## src/rtl/divider_fp.sv

```systemverilog
// Iterative IEEE-754 single-precision divider, Y = A / B, one quotient bit per cycle.
// Shares the start/busy/ready handshake with the FP multiplier.
module divider_fp #(
  parameter logic [31:0] NAN_PATTERN = 32'h7F80_0001
) (
  input  logic        clk,
  input  logic        rst,
  input  logic        start,
  input  logic [31:0] A,
  input  logic [31:0] B,
  output logic        ready,
  output logic        busy,
  output logic [31:0] Y
);

  typedef enum logic [2:0] {
    StIdle,
    StCheck,
    StAlign,
    StDivide,
    StRound,
    StDone
  } state_e;

  state_e             state_q, state_d;
  logic               sign_q, sign_d;
  logic [7:0]         exp_a_q, exp_a_d;
  logic [7:0]         exp_b_q, exp_b_d;
  logic [23:0]        mant_a_q, mant_a_d;
  logic [23:0]        mant_b_q, mant_b_d;
  logic signed [9:0]  e_q, e_d;
  logic [25:0]        rem_q, rem_d;
  logic [23:0]        quo_q, quo_d;
  logic [4:0]         cnt_q, cnt_d;
  logic [31:0]        res_q, res_d;
  logic               ready_q, ready_d;
  logic               busy_q, busy_d;
  logic [31:0]        y_q, y_d;

  // Operand classification (exponent 0 is zero: denormals are flushed)
  logic a_zero, b_zero, a_inf, b_inf, a_nan, b_nan;
  assign a_zero = (exp_a_q == 8'd0);
  assign b_zero = (exp_b_q == 8'd0);
  assign a_inf  = (exp_a_q == 8'hFF) && (mant_a_q[22:0] == 23'd0);
  assign b_inf  = (exp_b_q == 8'hFF) && (mant_b_q[22:0] == 23'd0);
  assign a_nan  = (exp_a_q == 8'hFF) && (mant_a_q[22:0] != 23'd0);
  assign b_nan  = (exp_b_q == 8'hFF) && (mant_b_q[22:0] != 23'd0);

  // Restoring divide step
  logic        rem_ge;
  logic [25:0] rem_sub;
  assign rem_ge  = (rem_q >= {2'b00, mant_b_q});
  assign rem_sub = rem_ge ? (rem_q - {2'b00, mant_b_q}) : rem_q;

  // quo_q holds q[23:0]; q[24] is always 1 and is shifted out.
  logic              round_up;
  logic [23:0]       frac_sum;
  logic signed [9:0] e_r;
  logic [31:0]       round_res;
  assign round_up = quo_q[0] & ((|rem_q) | quo_q[1]);
  assign frac_sum = {1'b0, quo_q[23:1]} + {23'd0, round_up};
  assign e_r      = frac_sum[23] ? (e_q + 10'sd1) : e_q;

  always_comb begin
    if (e_r >= 10'sd255) begin
      round_res = {sign_q, 8'hFF, 23'd0};
    end else if (e_r <= 10'sd0) begin
      round_res = {sign_q, 31'd0};
    end else begin
      round_res = {sign_q, e_r[7:0], frac_sum[22:0]};
    end
  end

  always_comb begin
    state_d  = state_q;
    sign_d   = sign_q;
    exp_a_d  = exp_a_q;
    exp_b_d  = exp_b_q;
    mant_a_d = mant_a_q;
    mant_b_d = mant_b_q;
    e_d      = e_q;
    rem_d    = rem_q;
    quo_d    = quo_q;
    cnt_d    = cnt_q;
    res_d    = res_q;
    ready_d  = ready_q;
    busy_d   = busy_q;
    y_d      = y_q;

    unique case (state_q)
      StIdle: begin
        ready_d = 1'b0;
        if (start) begin
          sign_d   = A[31] ^ B[31];
          exp_a_d  = A[30:23];
          exp_b_d  = B[30:23];
          mant_a_d = {1'b1, A[22:0]};
          mant_b_d = {1'b1, B[22:0]};
          busy_d   = 1'b1;
          state_d  = StCheck;
        end
      end
      StCheck: begin
        state_d = StDone;
        if (a_nan || b_nan) begin
          res_d = NAN_PATTERN;
        end else if ((a_zero && b_zero) || (a_inf && b_inf)) begin
          res_d = NAN_PATTERN;
        end else if (a_zero || b_inf) begin
          res_d = {sign_q, 31'd0};
        end else if (a_inf || b_zero) begin
          res_d = {sign_q, 8'hFF, 23'd0};
        end else begin
          e_d     = $signed({2'b00, exp_a_q}) - $signed({2'b00, exp_b_q}) + 10'sd127;
          state_d = StAlign;
        end
      end
      StAlign: begin
        // Pre-shift so the quotient always lands in [1, 2)
        if (mant_a_q < mant_b_q) begin
          rem_d = {1'b0, mant_a_q, 1'b0};
          e_d   = e_q - 10'sd1;
        end else begin
          rem_d = {2'b00, mant_a_q};
        end
        quo_d   = 24'd0;
        cnt_d   = 5'd24;
        state_d = StDivide;
      end
      StDivide: begin
        quo_d = {quo_q[22:0], rem_ge};
        rem_d = rem_sub << 1;
        if (cnt_q == 5'd0) begin
          state_d = StRound;
        end else begin
          cnt_d = cnt_q - 5'd1;
        end
      end
      StRound: begin
        res_d   = round_res;
        state_d = StDone;
      end
      StDone: begin
        y_d     = res_q;
        ready_d = 1'b1;
        busy_d  = 1'b0;
        state_d = StIdle;
      end
      default: state_d = StIdle;
    endcase
  end

  always_ff @(posedge clk or posedge rst) begin
    if (rst) begin
      state_q  <= StIdle;
      sign_q   <= 1'b0;
      exp_a_q  <= 8'd0;
      exp_b_q  <= 8'd0;
      mant_a_q <= 24'd0;
      mant_b_q <= 24'd0;
      e_q      <= 10'sd0;
      rem_q    <= 26'd0;
      quo_q    <= 24'd0;
      cnt_q    <= 5'd0;
      res_q    <= 32'd0;
      ready_q  <= 1'b0;
      busy_q   <= 1'b0;
      y_q      <= 32'd0;
    end else begin
      state_q  <= state_d;
      sign_q   <= sign_d;
      exp_a_q  <= exp_a_d;
      exp_b_q  <= exp_b_d;
      mant_a_q <= mant_a_d;
      mant_b_q <= mant_b_d;
      e_q      <= e_d;
      rem_q    <= rem_d;
      quo_q    <= quo_d;
      cnt_q    <= cnt_d;
      res_q    <= res_d;
      ready_q  <= ready_d;
      busy_q   <= busy_d;
      y_q      <= y_d;
    end
  end

  assign ready = ready_q;
  assign busy  = busy_q;
  assign Y     = y_q;

endmodule

```

## config.mk

```make
export PLATFORM = asap7
export DESIGN_NAME = divider_fp
export DESIGN_NICKNAME = d
export VERILOG_FILES = /design/src/rtl/divider_fp.sv
export SDC_FILE = /design/constraint.sdc
export NUM_CORES = 1
export LEC_CHECK = 0
export BUFFER_PORTS_ARGS = -buffer_cell BUFx3_ASAP7_75t_R
export CAP_MARGIN = 20
export CELL_PAD_IN_SITES_DETAIL_PLACEMENT = 1
export CELL_PAD_IN_SITES_GLOBAL_PLACEMENT = 1
export CORE_MARGIN = 0.5
export CORE_UTILIZATION = 45
export CORNER = TC
export CTS_BUF_LIST = BUFx8_ASAP7_75t_R BUFx16f_ASAP7_75t_R
export CTS_CLUSTER_SIZE = 16
export DETAILED_ROUTE_END_ITERATION = 7
export GPL_ROUTABILITY_DRIVEN = 1
export PLACE_DENSITY = 0.73
export SLEW_MARGIN = 20
export SYNTH_ARGS = -nofsm -noshare
export SYNTH_HDL_FRONTEND = slang
export SYNTH_SLANG_ARGS = --single-unit
```

## constraint.sdc

```tcl
# times in ps, capacitances in fF
create_clock -name clk -period 890 [get_ports clk]
set_input_delay 44.5 -clock clk [delete_from_list [all_inputs] [get_ports clk]]
set_output_delay 44.5 -clock clk [all_outputs]
set_load 2 [all_outputs]
```

---- Word level (Yosys, flattened, before mapping) ----
Index checks and enable logic that the tools add are counted.
storage, ports and cells
  output and inout port bits .............. 34
  bits of input ports ..................... 67
  bits in registers ....................... 199
cells by class
  equality and inequality tests ........... 16
  bitwise gates (word level) .............. 3
  multiplexer cells ....................... 30
  order comparisons ....................... 4
  $add $sub $neg .......................... 7
  reductions and logical operators ........ 29
operators with widths
  cell                                                                                  number
  32-bit two-way mux                                                                    4
  32-bit case mux with 2 select lines                                                   1
  31-bit two-way mux                                                                    2
  10-bit two-way mux                                                                    6
  26-bit case mux with 2 select lines                                                   1
  25-bit two-way mux                                                                    2
  24-bit case mux with 2 select lines                                                   1
  23-bit logical NOT                                                                    2
  23-bit nonzero test                                                                   2
  26-bit by 24-bit greater-or-equal comparator with 1-bit output                        1
  26-bit OR reduction                                                                   1
  25-bit by 24-bit subtractor with 25-bit output                                        1
  23-bit by 1-bit adder with 24-bit output                                              1
  24-bit less-than comparator                                                           1
  10-bit case mux with 2 select lines                                                   1
  3-bit two-way mux                                                                     6
  8-bit == test, second input constant                                                  2
  8-bit logical NOT                                                                     2
  2-bit != test, second input constant                                                  8
  3-bit case mux with 5 select lines                                                    1
  10-bit by 2-bit adder with 10-bit output, second input constant                       1
  9-bit by 8-bit adder with 10-bit output, second input constant                        1
  10-bit by 9-bit greater-or-equal comparator with 1-bit output, second input constant  1
  10-bit by 1-bit <= comparator with 1-bit output, second input constant                1
  other kinds (21)                                                                      39

---- Logic depth before layout (Yosys ltp) ----
  word-level depth ........................ 9
  mapped depth ............................ 14
  depth with buffers taken out ............ 14

---- Worst setup path before layout ----
OpenSTA, ideal clock, no wires.
  path kind ............................... register to register
  from .................................... register quo_q[2]
  to ...................................... register res_q[16]
  arrival time ............................ 474.9 ps
  buffers on the path ..................... 1
  setup time .............................. 22.1 ps
  path slack .............................. 393.0 ps
  cell stages (with the launch flop) ...... 11
  path through ............................ DFFASRHQNx1 > OR5x1 > OR5x1 > OR4x1 > OR4x1 > XOR2x2 > AO21x1 > OR3x1 > AND3x2 > BUFx6f > AO32x1
on the way
  longest elaborated chain between the ends .. 6
  elaborated cells on any way between the ends .. 7
RTL lines
  what                                             RTL line  RTL
  from (decl)                                      33        logic [23:0] quo_q, quo_d;
  from (signal assigned)                           178       quo_q <= quo_d;
  23-bit by 1-bit adder with 24-bit output (*)     61        assign frac_sum = {1'b0, quo_q[23:1]} + {23'd0, round_up};
  10-bit two-way mux                               62        assign e_r = frac_sum[23] ? (e_q + 10'sd1) : e_q;
  10-bit by 1-bit <= comparator with 1-bit output  67        end else if (e_r <= 10'sd0) begin
  31-bit two-way mux                               67
  31-bit two-way mux (*)                           65        if (e_r >= 10'sd255) begin
  32-bit case mux with 2 select lines (*)          90        unique case (state_q)
  to (signal assigned)                             180       res_q <= res_d;
  to (decl)                                        35        logic [31:0] res_q, res_d;
Mark *: on every way between the ends. The rest lies on a longest branch, timed or not.
A chain may end at the register's enable or synchronous reset.

---- Final worst setup path ----
  from .................................... register state_q[0]
  to ...................................... register mant_b_q[13]
on the way
  longest elaborated chain between the ends .. 2
RTL lines
  what                           RTL line  RTL
  from (decl)                    25        state_e state_q, state_d;
  from (signal assigned)         155       state_q <= StIdle;
  from (signal assigned)         170       state_q <= state_d;
  3-bit logical NOT              90
  2-bit AND reduction (no line)  -
  to (signal assigned)           175       mant_b_q <= mant_b_d;
  to (decl)                      30        logic [23:0] mant_b_q, mant_b_d;
Every way passes these cells.

==> run metrics <==
status completed; relative slew slack 24.1%; Final Setup Violations 0; Final Wtd Congestion 0.584; Clk Latency, worst-skew pair ~83 ps; Synth Flop Type DFFASRHQNx1; Critical Path Start Type flip-flop; Critical Path Start state_q[0]; detailed placement HPWL 3110 µm; global-route wire length before repair about 6900 µm; Layout Skew 8.01 ps; crit end category flip-flop; FMAX 1760 MHz; Cell Count, Final, Fillers Out ~1900; Via density 7.48; leakage power 151 nW; drt initial violations 239; hold_sp A[22]; DRT Pass-1 Iters 4; gr usage total 12.0%; largest net degree at the start of global routing 109; Clk pin slew, worst setup/hold paths 15 ps; CP Max Fanout 57; pwr/cell area 9260 nW/µm²; Die Wd between 20 and 25 µm; routed wire length per instance 2.40 µm; max-cap violation count 0; synthesized area 185 µm²; Initial Util 45.2%; Crit-path slowest cell DFFASRHQNx1; clock period minus worst slack 567 ps; core area 410 µm²; final worst-path cycle share approximately 64%; asr flop ratio synth 100%; final WL 4450 µm; Syn. warnings 1; kind of critical path reg -> reg; CP required 950 ps; Antenna diodes 0; Post-Synthesis Cells roughly 1300; hold slack 4.12 ps; Worst VDD drop 3.21 mV; setup repair after global routing missed its margin false; NumNets Final 1766; number of remaining DRC errors 0; setup TNS 0 ps; slowest stage delay, CP 151 ps; DR vias 13886; Synth Area per Inst 0.139 µm²; placed cell count ~1700; CP cell instances AND3x1 -> BUFx3 -> NAND2x1 -> BUFx3 -> NAND2x1 -> OA21x2; synthesis-stage register bit count between 150 and 200; clock tree buffer depth 2; clk root buf BUFx8; CTS tree done; Buffers on Ports 100; post-CTS setup repair buffer count 0; min-delay worst type in -> reg; full die area 454 µm²; vias in the first global route 12983; Cell variety after synth 40; P&R area growth vs syn 17.5%; Routed Antenna Nets 0; GRT overflow 0; Worst Path Arrival 627 ps; Least-Margin Pin Slew between 200 and 250 ps; CTS HTree Levels 4; CTS sink cnt 198; Seq/Total Area, Yosys between 40 and 50%; max-slew violations 0; IO Pins 101; Worst R2R Start state_q[0]; Num CTS Buffers 17; Std-Cell Rows 75; Buf+Inv Stages, Crit Path 2; share of layout cells above drive strength 1 roughly a third; Fin. Hold Viols 0; critical path's top delay family simple AND/OR/NAND/NOR gates; chip height 21.3 µm
[worst register-to-register path: stages (launching register included)]
cell         delay, ps
DFFASRHQNx1        151
AND3x1              58
BUFx3               73
NAND2x1             92
BUFx3               79
NAND2x1             67
OA21x2              27
[what timing repair did]
| item | CTS | global route |
|---|---|---|
| endpoints found under the hold margin | 62 | 11 |
| gates resized for setup | 0 | 0 |
| setup endpoints to repair | 0 | 0 |
| hold buffers | 114 | 4 |
[final cells by class]
cell class | count | area [µm²]
clock buffer | 17 | 5.31
clock inverter | 15 | 1.30
fill | 2845 | 192
inverter | 175 | 7.70
multi-input combinational | 876 | 96.6
sequential | 198 | 75.1
tap | 150 | 4.37
tie | 198 | 8.66
timing repair buffer | 227 | 19.0
[logic make-up after synthesis]
| logic type | share of synthesized area, % |
|---|---|
| compound gates | 26.5 |
| simple gates | 15.9 |
| buf+inv | 7.39 |
| flops | 40.5 |
| xor+xnor | 7.62 |
| fa+ha+maj | 2.08 |
| other cells | 0.0236 |
[report_power, final]
group	switching, mW	internal (mW)
registers	0.148	0.401
logic	0.571	0.648
clock network	0.115	0.135
total	0.834	1.18
[synth_stat cells (8+ instances only)]
| master | count | area share, % |
|---|---|---|
| OR4x1 | 8 | 0.44 |
| AOI22x1 | 8 | 0.63 |
| OAI21x1 | 53 | 3.3 |
| XNOR2x2 | 70 | 6.1 |
| AOI21x1 | 13 | 0.82 |
| AND5x1 | 16 | 1.0 |
| AO22x1 | 17 | 1.2 |
| AO221x1 | 16 | 1.3 |
| BUFx2 | 77 | 3.0 |
| INVx1 | 175 | 4.1 |
| AO32x1 | 39 | 2.5 |
| AND2x2 | 49 | 2.3 |
| XOR2x2 | 17 | 1.5 |
| DFFASRHQNx1 | 198 | 40 |
| OA211x2 | 22 | 1.4 |
| OR2x2 | 22 | 1.0 |
| AO21x1 | 128 | 6.0 |
| NOR2x1 | 11 | 0.52 |
| OA21x2 | 116 | 6.4 |
| AND3x1 | 24 | 1.1 |
| AND4x1 | 21 | 1.2 |
| NAND2x1 | 106 | 5.0 |
| OR3x1 | 51 | 2.4 |
| MAJx2 | 20 | 1.4 |
| AO222x2 | 13 | 1.2 |
[layout by cell type (no fill, tap or decap), types with 17 or more instances in the layout]
cell type and instances:
DFFASRHQNx1 198, TIEHIx1 198, INVx1 175, AO21x1 128, BUFx2 118, OA21x2 116, NAND2x1 106, BUFx3 105
XNOR2x2 70, OAI21x1 53, OR3x1 51, AND2x2 49, AO32x1 39, AND3x1 24, OA211x2 22, OR2x2 22
AND4x1 21, MAJx2 20, AO22x1 17, XOR2x2 17
[worst paths after layout]
check	endpoint	slack, ps	cells after the start
max	mant_b_q[13]	323	6
min	mant_a_q[22]	4	3
max reg2reg	mant_b_q[13]	323	6
min reg2reg	quo_q[23]	63	1
max in group asynchronous	mant_b_q[5]	712	6
min in group asynchronous	Y[3]	26	5
[stage by stage]
step                utilization (%)  setup slack [ps]  cell area, µm²  power, mW
floorplan                         -               303             194       1.60
global placement               49.2               344             202       1.74
detailed placement             49.2               336             202       1.76
CTS                            52.9               331             217       2.02
global route                   53.2               303             218       2.09
finish                         53.2               323             218       2.02
[state kept, by name (all words and copies together), names as in the netlist]
signal / flops
ready: 1
busy: 1
exp_a_q: 8
cnt_q: 5
Y: 32
mant_b_q: 23
sign_q: 1
rem_q: 26
exp_b_q: 8
res_q: 32
quo_q: 24
state_q: 3
e_q: 10
mant_a_q: 24
[per-layer routing]
layer / global-route usage, % / up-vias / wire [µm]
M2: 27.7 / 8011 / 1720
M6: 0 / 0 / 0
M3: 26.2 / 652 / 2380
M7: 0 / - / 0
M4: 1.89 / 78 / 280
M5: 2.30 / 0 / 73
M1: - / 5145 / -
(Power assumes the default switching activity.)
